===== config.mk =====
export PLATFORM = asap7
export DESIGN_NAME = wide_add_seq
export DESIGN_NICKNAME = d
export VERILOG_FILES = /design/src/rtl/wide_add_pkg.sv /design/src/rtl/adder_32_1.sv /design/src/rtl/wide_add_seq.sv
export SDC_FILE = /design/constraint.sdc
export NUM_CORES = 1
export LEC_CHECK = 0
export BUFFER_PORTS_ARGS = -buffer_cell BUFx3_ASAP7_75t_R
export CORE_UTILIZATION = 35
export CORNER = BC
export DETAILED_ROUTE_END_ITERATION = 10
export HOLD_SLACK_MARGIN = 2.0
export SYNTH_ARGS = -nofsm -noshare
export SYNTH_HDL_FRONTEND = slang
export SYNTH_SLANG_ARGS = --single-unit
export TNS_END_PERCENT = 50

===== constraint.sdc =====
# times in ps, capacitances in fF
create_clock -name clk -period 1090 [get_ports clk]
set_input_delay 163.5 -clock clk [delete_from_list [all_inputs] [get_ports clk]]
set_output_delay 163.5 -clock clk [all_outputs]
set_load 2 [all_outputs]

===== src/rtl/wide_add_pkg.sv =====
// Shared constants, state encoding and sizing helper for the wide-operand adder sequencer.
package wide_add_pkg;

  localparam int unsigned WORD_W = 32;

  typedef enum logic [1:0] {StIdle, StRun, StDone} state_e;

  function automatic int unsigned idx_width(input int unsigned words);
    return (words > 1) ? $clog2(words) : 1;
  endfunction

endpackage


===== src/rtl/adder_32_1.sv =====
// 32-bit carry-lookahead adder slice: 4-bit lookahead groups, group carries chained.
module adder_32_1 (
  input  logic [31:0] a,
  input  logic [31:0] b,
  input  logic        c_in,
  output logic [31:0] s,
  output logic        c_out
);

  logic [31:0] g;
  logic [31:0] p;
  logic [32:0] c;

  assign g = a & b;
  assign p = a ^ b;

  always_comb begin
    c    = '0;
    c[0] = c_in;
    for (int k = 0; k < 8; k++) begin
      c[4*k+1] = g[4*k] | (p[4*k] & c[4*k]);
      c[4*k+2] = g[4*k+1] | (p[4*k+1] & g[4*k]) | (p[4*k+1] & p[4*k] & c[4*k]);
      c[4*k+3] = g[4*k+2] | (p[4*k+2] & g[4*k+1]) | (p[4*k+2] & p[4*k+1] & g[4*k])
               | (p[4*k+2] & p[4*k+1] & p[4*k] & c[4*k]);
      // Group generate/propagate gives the carry into the next group directly.
      c[4*k+4] = g[4*k+3] | (p[4*k+3] & g[4*k+2]) | (p[4*k+3] & p[4*k+2] & g[4*k+1])
               | (p[4*k+3] & p[4*k+2] & p[4*k+1] & g[4*k])
               | (p[4*k+3] & p[4*k+2] & p[4*k+1] & p[4*k] & c[4*k]);
    end
  end

  assign s     = p ^ c[31:0];
  assign c_out = c[32];

endmodule


===== src/rtl/wide_add_seq.sv =====
// Multi-cycle wide adder: one 32-bit word per clock through a shared CLA slice, LSW first.
// Optional signed-overflow output enabled by defining WIDE_ADD_OVF_EN.
module wide_add_seq
  import wide_add_pkg::*;
#(
  parameter int unsigned WORDS = 4
) (
  input  logic                      clk,
  input  logic                      rst,
  input  logic                      start,
  input  logic [WORD_W*WORDS-1:0]   a,
  input  logic [WORD_W*WORDS-1:0]   b,
  input  logic                      c_in,
  output logic                      busy,
  output logic                      done,
  output logic [WORD_W*WORDS-1:0]   s,
  output logic                      c_out
`ifdef WIDE_ADD_OVF_EN
  ,
  output logic                      ovf
`endif
);

  localparam int unsigned W    = WORD_W * WORDS;
  localparam int unsigned IdxW = idx_width(WORDS);
  localparam logic [IdxW-1:0] LastIdx = IdxW'(WORDS - 1);

  state_e          state_q, state_d;
  logic [W-1:0]    a_q, b_q;
  logic [W-1:0]    work_q, work_d;
  logic [W-1:0]    s_q, s_d;
  logic [IdxW-1:0] idx_q, idx_d;
  logic            carry_q, carry_d;
  logic            c_out_q, c_out_d;
  logic            accept;

  logic [WORD_W-1:0] slice_a, slice_b, slice_s;
  logic              slice_c;

  assign accept  = start && (state_q != StRun);
  assign slice_a = a_q[WORD_W*idx_q +: WORD_W];
  assign slice_b = b_q[WORD_W*idx_q +: WORD_W];

  adder_32_1 u_slice (
    .a     (slice_a),
    .b     (slice_b),
    .c_in  (carry_q),
    .s     (slice_s),
    .c_out (slice_c)
  );

`ifdef WIDE_ADD_OVF_EN
  logic ovf_q, ovf_d;
  logic top_msb_cin;

  // Only meaningful on the top-word edge, which is the only time ovf_d is taken.
  assign top_msb_cin = a_q[W-1] ^ b_q[W-1] ^ slice_s[WORD_W-1];
`endif

  always_comb begin
    state_d = state_q;
    idx_d   = idx_q;
    carry_d = carry_q;
    work_d  = work_q;
    s_d     = s_q;
    c_out_d = c_out_q;
`ifdef WIDE_ADD_OVF_EN
    ovf_d   = ovf_q;
`endif
    unique case (state_q)
      StIdle: if (start) state_d = StRun;
      StRun: begin
        work_d[WORD_W*idx_q +: WORD_W] = slice_s;
        carry_d = slice_c;
        idx_d   = idx_q + IdxW'(1);
        if (idx_q == LastIdx) begin
          state_d = StDone;
          idx_d   = '0;
          s_d     = work_d;
          c_out_d = slice_c;
`ifdef WIDE_ADD_OVF_EN
          ovf_d   = top_msb_cin ^ slice_c;
`endif
        end
      end
      StDone:  state_d = start ? StRun : StIdle;
      default: state_d = StIdle;
    endcase
    if (accept) begin
      idx_d   = '0;
      carry_d = c_in;
    end
  end

  always_ff @(posedge clk or posedge rst) begin
    if (rst) begin
      state_q <= StIdle;
      a_q     <= '0;
      b_q     <= '0;
      work_q  <= '0;
      s_q     <= '0;
      idx_q   <= '0;
      carry_q <= 1'b0;
      c_out_q <= 1'b0;
    end else begin
      state_q <= state_d;
      work_q  <= work_d;
      s_q     <= s_d;
      idx_q   <= idx_d;
      carry_q <= carry_d;
      c_out_q <= c_out_d;
      if (accept) begin
        a_q <= a;
        b_q <= b;
      end
    end
  end

`ifdef WIDE_ADD_OVF_EN
  always_ff @(posedge clk or posedge rst) begin
    if (rst) ovf_q <= 1'b0;
    else     ovf_q <= ovf_d;
  end

  assign ovf = ovf_q;
`endif

  assign busy  = (state_q == StRun);
  assign done  = (state_q == StDone);
  assign s     = s_q;
  assign c_out = c_out_q;

endmodule


* Word-level counts from Yosys, hierarchy flattened
Index checks and enable logic that the tools add are counted.
Storage, ports and cells: input port bits 260, bits in registers 518
Cells by class: shift operators 4, reduce and logical (&&, ||, !) cells 5, bitwise gates (word level) 211, add/sub/neg operators 2, muxes and demuxes 10, equality and inequality tests 6
Operator list (number):
- indexed part select 128 x 8 -> 32 bit | 2
- AND 1 bit | 128
- bitwise mux 128 bit | 1
- variable shift 32 x 34 -> 128 bit (first input constant) | 1
- indexed part select 32 x 34 -> 128 bit | 1
- OR 1 bit | 80
- bitwise XOR 32 bit | 2
- negation 7 -> 34 bit | 1
- AND 32 bit | 1
- two-way mux 2 bit | 5
- one-hot mux 2 bit (3 select lines) | 1
- equality test 2 bit (second input constant) | 2
- inequality test 2 x 1 -> 1 bit (second input constant) | 2
- AND reduction 2 bit | 2
- two-way mux 1 bit | 3
- adder 2 x 1 -> 2 bit (second input constant) | 1
- equality test 2 x 1 -> 1 bit (second input constant) | 1
- logical NOT 2 bit | 1
- inequality test 2 bit (second input constant) | 1
- nonzero test 2 bit | 1
- logical AND 1 bit | 1

* Longest topological paths before layout
Gate-level depths: netlist of run 1.
depth after elaboration 24, mapped depth 24, gate-level depth less buffers 18

* Modules after synthesis
A second synthesis of run 1 with hierarchy kept.
Unflattened totals: cells, all modules 2792, area total of the unflattened synthesis 392.304 um^2
By module, submodules not included:
- wide_add_seq | instances 1, area each 370.332 um^2, seq. area each 184.233 um^2, cells an instance 2607
- adder_32_1 | instances 1, area each 21.972 um^2, seq. area each 0.000 um^2, cells an instance 185

* Least setup slack after synthesis of run 1
OpenSTA, ideal clock, no wires.
path type register to register, start register idx_q[0], end register s_q[123], in the netlist s[123], path buffers 6, data arrival time 508.2 ps, setup time 15.2 ps, stages on the path, launching flop included 25, slack 566.6 ps, cells stage by stage DFFASRHQNx1 -> BUFx6f -> BUFx3 -> BUFx3 -> BUFx3 -> BUFx2 -> BUFx2 -> NAND2x1 -> OA211x2 -> AO21x1 -> FAx1 -> AO32x1 -> AO31x2 -> AO211x2 -> AO31x2 -> AO21x2 -> AND3x1 -> OA21x2 -> FAx1 -> INVx1 -> MAJx2 -> MAJx2 -> XNOR2x2 -> AND2x2 -> AOI21x1
Between the ends: cells in the longest elaborated chain, start to end 24, elaborated cells between the ends (all ways) 208, classes of those cells add/sub: 1; eq/ne: 1; shift: 4; mux: 1; bitwise: 200; reduce/logical: 1
RTL lines:
- start: declaration | line wide_add_seq.sv:32 | logic [IdxW-1:0] idx_q, idx_d;
- start signal: assignment | line wide_add_seq.sv:109 | idx_q <= idx_d;
- indexed part select 128 x 8 -> 32 bit (on tied branches) | line wide_add_seq.sv:41, wide_add_seq.sv:42
- bitwise XOR 32 bit or AND 32 bit (tied branches) | line adder_32_1.sv:15, adder_32_1.sv:14
- AND 1 bit (on tied branches) | line adder_32_1.sv:26, adder_32_1.sv:27, adder_32_1.sv:28
- OR 1 bit (tied with other cells) (2 in a row) | line adder_32_1.sv:26 | c[4*k+4] = g[4*k+3] | (p[4*k+3] & g[4*k+2]) | (p[4*k+3] & p[4*k+2] & g[4*k+1])
- OR 1 bit or AND 1 bit (tied branches) | line adder_32_1.sv:27, adder_32_1.sv:28
- OR 1 bit | line adder_32_1.sv:28 | | (p[4*k+3] & p[4*k+2] & p[4*k+1] & p[4*k] & c[4*k]);
- AND 1 bit | line adder_32_1.sv:28
- OR 1 bit | line adder_32_1.sv:28
- [7 not listed]
- OR 1 bit | line adder_32_1.sv:28
- AND 1 bit | line adder_32_1.sv:28
- OR 1 bit | line adder_32_1.sv:28
- AND 1 bit (on tied branches) | line adder_32_1.sv:21, adder_32_1.sv:22, adder_32_1.sv:24
- OR 1 bit (on tied branches) | line adder_32_1.sv:21, adder_32_1.sv:22, adder_32_1.sv:24
- bitwise XOR 32 bit | line adder_32_1.sv:32 | assign s = p ^ c[31:0];
- indexed part select 32 x 34 -> 128 bit | line wide_add_seq.sv:73 | work_d[WORD_W*idx_q +: WORD_W] = slice_s;
- bitwise mux 128 bit | line wide_add_seq.sv:73
- end signal: assignment | line wide_add_seq.sv:101 | s_q <= '0;
- end signal: assignment | line wide_add_seq.sv:108 | s_q <= s_d;
- end: declaration | line wide_add_seq.sv:31 | logic [W-1:0] s_q, s_d;
Parallel ways exist; a longest one is shown, timed or not. A chain may end at the register's enable or synchronous reset.

* Final worst setup path of run 1
start register idx_q[1], end register s_q[121], in the netlist s[121]
The elaborated chain is that of the path after synthesis.

==> impl_metrics.yaml, run 1 <==
clock_network:
  clockRootBuffer: "BUFx8"
  ctsHoldBuffers: 0
  cts_tree: "built"
  clock_sinks: 486
  path_clk_slew_ps: 15
  cts_setup_buffers: 0
  htreeDepth: 1
  cts-resized-gates: 0
  clk_latency_ps: 81
  cts_buffers: 27
  cts_buffer_depth: 3
floorplanning:
  initial_core_util_pct: 35.2
  core-area_mm2: 0.00103
  die_area_mm2: 0.00117
  ios: 391
  die_w_um: 34.3
  rows: 119
  die_h_um: 34.3
routing:
  vias: 24607
  avgViaCountPerCell: 7.08
  first_pass_iters: 4
  wl_m2_mm: 4.03
  ant_nets: 0
  wl_mm: 9.36
  drt-initial-drc-count: 681
  drc_errors: 0
  drt-wirelength-per-cell_um: 2.69
  wl_m4_um: 813
  m3_length_mm: 4.27
layout:
  nNetsFinal: 3434
  diodes: 0
  synthToLayoutAreaGrowth_pct: 18.1
  layout-drive-gt1-share_pct: 36.2
  post-route-util_pct: 41.6
setup_path:
  crit_path_max_incr_delay_ps: 89
  cp.arrival_ps: 680
  crit_slowest_cell: "OA211x2"
  timing.critical_path.mode_cell: "FAx1"
  rrSetupSlack_ps: 468
  cp-start-kind: "register"
  critical_path_class: "reg -> reg"
  rr_startpoint: "idx_q[1]"
  critPathMaxFanout: 86
  required_ps: 1148
  worst-path-buf-inv: 2
  cp_cell_sequence: "BUFx6f > INVx2 > OA211x2 > NOR2x1 > XNOR2x2 > OR4x1 > OR2x2 > AO21x2 > AND3x1 > OA21x2 > FAx1 > FAx1 > AND2x2 > AOI21x1"
  reg2reg_to: "s[121]"
  setup.worst_path.end_class: "register"
  reg2regPathDepth: 14
  cp_top_family: "compound AO/OA/AOI/OAI gates"
sta:
  finalSetupViolCount: 0
  worst_slew_pin_slew_ps: 304
  fin_worst_skew_ps: 11.4
  max_slew_margin_pct: 4.98
  rsz0062_at_grt: "no"
  fmax_mhz: 1610
  finalCritPeriodShare_pct: 57.0
  fin_setup_tns_ps: 0
  finalCriticalPeriod_ps: 622
  hold_viol_final: 0
  drv_slew: 0
yosys:
  synth_ff_type: "DFFASRHQNx1"
  ys_warn_count: 1
  yosysMostFrequentCell: "DFFASRHQNx1"
  synthTopCellsByCount: "DFFASRHQNx1, NAND2x1, OA21x2, INVx1, AO21x1"
  yosysUniqueCellTypes: 47
  synthCells: 2396
  synth_top_area_share_pct: 50.6
  syn-cell-area_um2: 364
  avgSynthCellArea_um2: 0.152
  synth_async_sr_flop_share_pct: 100
  synth_area_leader_cell: "DFFASRHQNx1"
  ys_ff_latch: 486
  synthTopCellsByArea: "DFFASRHQNx1, OA21x2, NAND2x1"
  ys_seq_area_share_pct: 50.6
place:
  io_buffers: 390
  place_congestion: 0.562
  hpwl_mm: 6.68
global_route:
  track_usage_pct: 9.37
  overflow: 0
  grt_pass1_wl_mm: 13.7
  grt_start_max_net_pins: 131
  grt_pass1_vias: 21343
power:
  power_leakage_nw: 212
  powerDensity_mw_per_mm2: 11100
  ir_drop_v: 0.00365
hold_path:
  hold_start: "s[102]"
  hold_depth: 1
  worstHoldPathType: "reg -> reg"
  whs_endpoint: "s[102]"
outcome:
  status: "finished clean"
run:
  maxCapViolCount: 0
[worst register-to-register path: cells and delay by family, from the launching register on]
kind,cells,stage delay (ps)
buffers and inverters,2,108
AOI/OAI and AO/OA,4,218
xor gates and xnor gates,1,29
and+or+nand+nor,5,115
adders and majority gates,2,90
DFF,1,43
[logic make-up after synthesis]
group,count (synthesis),share of synthesized area (%)
AOI/OAI and AO/OA,782,23.9
xor gates and xnor gates,40,1.78
adders and majority gates,42,1.81
buffers and inverters,427,6.91
DFF,486,50.6
other,1,0.0120
and+or+nand+nor,618,15.0
[area by class of cell]
cell class,instances,area [um2]
Clock buffer,40,10.6
Clock inverter,9,1.81
Fill cell,5221,604
Inverter,262,11.6
Multi-Input combinational cell,1482,155
Sequential cell,486,184
Tap cell,298,8.69
Tie cell,486,21.3
Timing Repair Buffer,414,37.0
[routing by layer]
| layer | global-route usage [%] | share of wire [%] |
|---|---|---|
| M6 | 0 | 0.011 |
| M7 | 0 | 0 |
| M5 | 1.63 | 2.6 |
| M2 | 24.7 | 43 |
| M4 | 2.25 | 8.7 |
| M3 | 17.6 | 46 |
[stage by stage]
stage | area (um2) | total power [mW] | hold WS (ps) | setup WS, ps | cells
floorplan | 385 | 3.77 | 36.9 | 461 | 2881
global placement | 417 | 4.27 | 38.2 | 482 | 3427
detailed placement | 417 | 4.28 | 38.4 | 480 | 3427
CTS | 430 | 4.81 | 38.6 | 472 | 3476
global route | 430 | 4.98 | 39.8 | 440 | 3477
finish | 430 | 4.79 | 38.6 | 468 | 3477
[power by group]
group          leakage [nW]  switching (mW)  internal, mW
Sequential             59.3           0.217          1.21
Clock                  11.2           0.251         0.279
Combinational           142            1.48          1.35
Total                   212            1.95          2.84
[cell usage in the layout, fill, tap and decap left out, types with 12 or more instances in the layout]
cell / instances
BUFx8: 12
TIEHIx1: 486
BUFx3: 404
INVx1: 258
BUFx16f: 25
AO21x1: 163
OA21x2: 362
NAND2x1: 364
MAJx2: 27
XNOR2x2: 22
NOR2x1: 98
AOI21x1: 89
AND2x2: 108
FAx1: 15
AO211x2: 34
DFFASRHQNx1: 486
OA211x2: 87
XOR2x2: 14
[registers in the layout (all words and copies together), names as in the netlist]
register,cells
a_q,128
b_q,128
s,128
work_q,96
idx_q,2
state_q,2
c_out,1
carry_q,1
[worst max path at each step]
stage | from | endpoint | slack [ps] | depth (start not counted)
5_1_grt | idx_q[1] | work_q[25] | 440 | 14
2_1_floorplan | rst | a_q[0] | 461 | 1
4_1_cts | idx_q[1] | s[123] | 472 | 19
3_5_place_dp | idx_q[1] | s[123] | 480 | 19
6_report | idx_q[1] | s[121] | 468 | 14
3_3_place_gp | idx_q[1] | s[123] | 482 | 19
Note: power is estimated with default switching activity, not from simulation.
==> run 2, diff against run 1 <==
==> constraint.sdc (replaced) <==
# times in ps, capacitances in fF
create_clock -name clk -period 590 [get_ports clk]
set_input_delay 88.5 -clock clk [delete_from_list [all_inputs] [get_ports clk]]
set_output_delay 88.5 -clock clk [all_outputs]
set_load 2 [all_outputs]
==> run 2 against run 1 <==
Net effect:
- non-clock buffer count up 25
- final cell count up 0.72%
- sequential power up 86%
- critical endpoint is now work_q[57]
- global-route usage up 0.085 points
- fmax up 19%
- combinational power up 86%
- power up 85%
- design area up 0.37%
- largest power group unchanged
- flip-flop and latch count unchanged
- via count up 0.11%
- first-iteration DRC count down 11%
- utilization up 0.15 points
==> impl_metrics.yaml, run 2 (synthesized netlist as in run 1, its figures left out) <==
setup_path:
  rr_startpoint: "idx_q[0]"
  cp-start-kind: "register"
  reg2reg_to: "work_q[57]"
  crit_slowest_cell: "FAx1"
  cp.arrival_ps: 578
  worst-path-buf-inv: 2
  critPathMaxFanout: 58
  critical_path_class: "reg -> reg"
  cp_num_cells: 15
  rrSetupSlack_ps: 69
  crit_path_max_incr_delay_ps: 67
  cp_top_family: "compound AO/OA/AOI/OAI gates"
  setup.worst_path.end_class: "register"
  required_ps: 647
  cp_cell_sequence: "BUFx6f > BUFx6f > AND2x2 > AO211x2 > AO221x1 > AO22x1 > OR4x1 > AO31x2 > AO21x2 > AND3x1 > OA21x2 > FAx1 > FAx1 > AND2x2 > AOI21x1"
  reg2regPathDepth: 15
floorplanning:
  die_w_um: 34.3
  core-area_mm2: 0.00103
  initial_core_util_pct: 35.2
  die_area_mm2: 0.00117
  ios: 391
  die_h_um: 34.3
  rows: 119
clock_network:
  cts_setup_buffers: 0
  cts_buffers: 27
  cts_tree: "built"
  htreeDepth: 1
  ctsHoldBuffers: 0
  cts_buffer_depth: 3
  cts-resized-gates: 0
  path_clk_slew_ps: 16
  clk_latency_ps: 78
  clockRootBuffer: "BUFx8"
  clock_sinks: 486
sta:
  finalSetupViolCount: 0
  worst_slew_pin_slew_ps: 252
  hold_viol_final: 0
  finalCriticalPeriod_ps: 521
  fin_setup_tns_ps: 0
  finalCritPeriodShare_pct: 88.3
  fin_hold_ws_ps: 20.9
  fmax_mhz: 1920
  fin_worst_skew_ps: 10.8
  drv_slew: 0
  rsz0062_at_grt: "no"
  max_slew_margin_pct: 21.2
  setup_ws_ps: 69.3
place:
  dp_slack_ps: 90.7
  placed_area_um2: 420
  hpwl_mm: 7.00
  io_buffers: 390
  dp.cells: 3452
  place_congestion: 0.571
hold_path:
  hold_start: "b[38]"
  worstHoldPathType: "in -> reg"
  whs_endpoint: "b_q[38]"
  hold_depth: 3
outcome:
  status: "finished clean"
routing:
  ant_nets: 0
  drt-initial-drc-count: 606
  drc_errors: 0
  first_pass_iters: 4
  drt-wirelength-per-cell_um: 2.71
  wl_mm: 9.50
  vias: 24634
  avgViaCountPerCell: 7.03
layout:
  synthToLayoutAreaGrowth_pct: 18.5
  nNetsFinal: 3459
  final_cell_mix: "DFFASRHQNx1, TIEHIx1, BUFx3"
  fillers: 5250
  final_area_um2: 432
  layout-drive-gt1-share_pct: 36.7
  diodes: 0
  seqCellArea_um2: 184
  instances_no_fill: 3502
  multi_input_area_um2: 155
run:
  maxCapViolCount: 0
global_route:
  overflow: 0
  track_usage_pct: 9.45
  grt_pass1_wl_mm: 13.7
  grt_pass1_vias: 21387
  grt_start_max_net_pins: 132
power:
  ir_drop_v: 0.00560
  powerDensity_mw_per_mm2: 20500
  power_leakage_nw: 214
run 2: cell count changes in the layout (fill, tap and decap cells not counted), sizes merged:
cell     before  now
BUF         454  481
CKINVDC       4    2
run 2: worst register-to-register path, stage by stage, from the launching register on:
cell	delay, ps
DFFASRHQNx1	51
BUFx6f	27
BUFx6f	38
AND2x2	68
AO211x2	19
AO221x1	32
AO22x1	23
OR4x1	30
AO31x2	20
AO21x2	24
AND3x1	21
OA21x2	21
FAx1	25
FAx1	67
AND2x2	29
AOI21x1	9
run 2: worst max path at each step:
stage              from  slack, ps          to
3_5_place_dp   idx_q[0]         91  work_q[89]
6_report       idx_q[0]         69  work_q[57]
3_3_place_gp   idx_q[0]         91      s[121]
4_1_cts        idx_q[0]         86  work_q[89]
5_1_grt        idx_q[0]         52  work_q[89]
2_1_floorplan       rst         36      a_q[0]
run 2: power by group:
part	total (mW)	internal, mW	switching (mW)
clock	0.949	0.494	0.455
combinational	5.26	2.50	2.76
sequential	2.66	2.24	0.421
total	8.87	5.23	3.64
run 2: area by class of cell:
cell class / instances / area share, %
tie cells: 486 / 4.92
clock inverters: 7 / 0.270
repair buffers: 439 / 9.15
multi-input cells: 1482 / 35.9
flip-flops and latches: 486 / 42.7
clock buffers: 42 / 2.38
well taps: 298 / 2.01
inverters: 262 / 2.69
run 2: stage by stage:
stage          total power [mW]  utilization [%]
2_1_floorplan              6.97                -
3_3_place_gp               7.95             40.6
3_5_place_dp               7.98             40.6
4_1_cts                    8.91             41.7
5_1_grt                    9.21             41.7
6_report                   8.87             41.7
run 2: routing by layer:
metal / wire length, um / vias to the layer above / track usage (%) / part of all wire, %
M4: 900 / 221 / 2.50 / 9.5
M3: 4230 / 1335 / 17.3 / 45
M2: 4080 / 14219 / 25.0 / 43
M1: - / 8859 / - / -
M7: 0 / - / 0 / 0
M5: 293 / 0 / 1.93 / 3.1
M6: 0 / 0 / 0 / 0
==> run 3, diff against run 2 <==
--- a/config.mk
+++ b/config.mk
@@ -5,10 +5,10 @@
 export SDC_FILE = /design/constraint.sdc
 export NUM_CORES = 1
 export LEC_CHECK = 0
-export BUFFER_PORTS_ARGS = -buffer_cell BUFx3_ASAP7_75t_R
 export CORE_UTILIZATION = 35
 export CORNER = BC
 export DETAILED_ROUTE_END_ITERATION = 10
+export DONT_BUFFER_PORTS = 1
 export HOLD_SLACK_MARGIN = 2.0
 export SYNTH_ARGS = -nofsm -noshare
 export SYNTH_HDL_FRONTEND = slang
==> run 3 against run 2 <==
Net effect:
- via count down 6.2%
- fmax down 11%
- wire length down 1.6%
- flip-flop and latch count unchanged
- clock-buffer cell count down 4
- utilization down 2.8 points
- critical endpoint is now s[123]
- largest cell class unchanged
- setup slack worse by 63 ps
- first-iteration DRC count up 3.6%
- clock skew up 3.4 ps
==> impl_metrics.yaml, run 3 (synthesized netlist as in run 1, its figures left out) <==
hold_path:
  worstHoldPathType: "in -> reg"
setup_path:
  critPathMaxFanout: 131
  required_ps: 654
  cp-start-kind: "register"
  setup.worst_path.end_class: "register"
  cp.arrival_ps: 648
  critical_path_class: "reg -> reg"
routing:
  drt-initial-drc-count: 628
  ant_nets: 0
  wl_m2_mm: 3.72
  vias: 23105
  wl_mm: 9.35
  drt-wirelength-per-cell_um: 2.95
  m3_length_mm: 4.14
  first_pass_iters: 4
  wl_m4_mm: 1.13
  avgViaCountPerCell: 7.29
  drc_errors: 0
sta:
  worst_slew_pin_slew_ps: 256
  fin_worst_skew_ps: 14.1
  fin_setup_tns_ps: 0
  finalCriticalPeriod_ps: 584
  rsz0062_at_grt: "no"
  max_slew_margin_pct: 19.9
  hold_viol_final: 0
  finalCritPeriodShare_pct: 99.0
  drv_slew: 0
  finalSetupViolCount: 0
  fmax_mhz: 1710
layout:
  layout-drive-gt1-share_pct: 29.4
  final_area_um2: 402
  diodes: 0
  final_cell_mix: "DFFASRHQNx1, TIEHIx1, NAND2x1"
  synthToLayoutAreaGrowth_pct: 10.4
  nNetsFinal: 3127
place:
  hpwl_mm: 6.86
  placed_area_um2: 385
  place_congestion: 0.570
  io_buffers: 0
clock_network:
  clock_sinks: 486
  cts_setup_buffers: 0
  cts_tree: "built"
  htreeDepth: 1
  cts_buffers: 27
  clk_latency_ps: 84
  path_clk_slew_ps: 15
  ctsHoldBuffers: 67
  clockRootBuffer: "BUFx8"
  cts_buffer_depth: 3
  cts-resized-gates: 0
floorplanning:
  die_w_um: 34.3
  rows: 119
  initial_core_util_pct: 35.2
  core-area_mm2: 0.00103
  die_area_mm2: 0.00117
  ios: 391
  die_h_um: 34.3
global_route:
  track_usage_pct: 9.32
  overflow: 0
  grt_start_max_net_pins: 181
  grt_pass1_wl_mm: 13.4
  grt_pass1_vias: 19966
outcome:
  status: "finished clean"
run:
  maxCapViolCount: 0
## run 3: cell types whose count changed in the layout (fill, tap and decap cells not counted), sizes merged
cell / change
CKINVDC: +2
INV: +1
BUF: -336
## run 3: area by class of cell
class / instances / area [um2]
flip-flops and latches: 486 / 184
fillers: 5018 / 632
inverters: 262 / 11.6
well taps: 298 / 8.69
repair buffers: 107 / 9.84
tie cells: 486 / 21.3
multi-input cells: 1482 / 155
clock inverters: 10 / 1.90
clock buffers: 38 / 9.86
## run 3: path summary, 6_finish.rpt
kind / slack (ps) / cells after the start / end / from
worst max-delay path: 6 / 17 / s[123] / idx_q[0]
worst min-delay path: 8 / 2 / a_q[102] / a[102]
worst max register to register: 6 / 17 / s[123] / idx_q[0]
worst min register to register: 38 / 1 / s[102] / s[102]
max in group asynchronous: 435 / 2 / s[22] / rst
min in group asynchronous: 20 / 1 / work_q[9] / rst
## run 3: worst max-delay path, stage by stage, from the launching register on
cell and delay (ps):
DFFASRHQNx1 55, BUFx24 30, BUFx24 36, OA211x2 63, NOR2x1 18, XNOR2x2 28
OR4x1 29, OR2x2 17, AO21x2 23, AND3x1 19, OA21x2 21, FAx1 25
INVx1 10, MAJx2 21, MAJx2 20, XNOR2x2 25, AND2x2 18, AOI21x1 9
## run 3: stage by stage
stage	utilization, %	setup WS, ps	instances	hold WS (ps)
after floorplan	-	36.4	2881	36.9
after global placement	37.3	92.9	3053	38.6
after detailed placement	37.3	73.5	3053	38.4
after CTS	38.9	94.8	3168	2.02
after global routing	38.9	4.68	3169	2.64
final	38.9	6.01	3169	8.28
## run 3: routing by layer
metal / GRT usage, % / vias up
M6: 0 / 0
M1: - / 8193
M3: 16.9 / 1271
M7: 0 / -
M5: 2.19 / 2
M4: 4.68 / 231
M2: 22.4 / 13408
Power of run 3 is not shown: default switching activity piles up to over one toggle a cycle in this logic, so the estimate is an artifact.
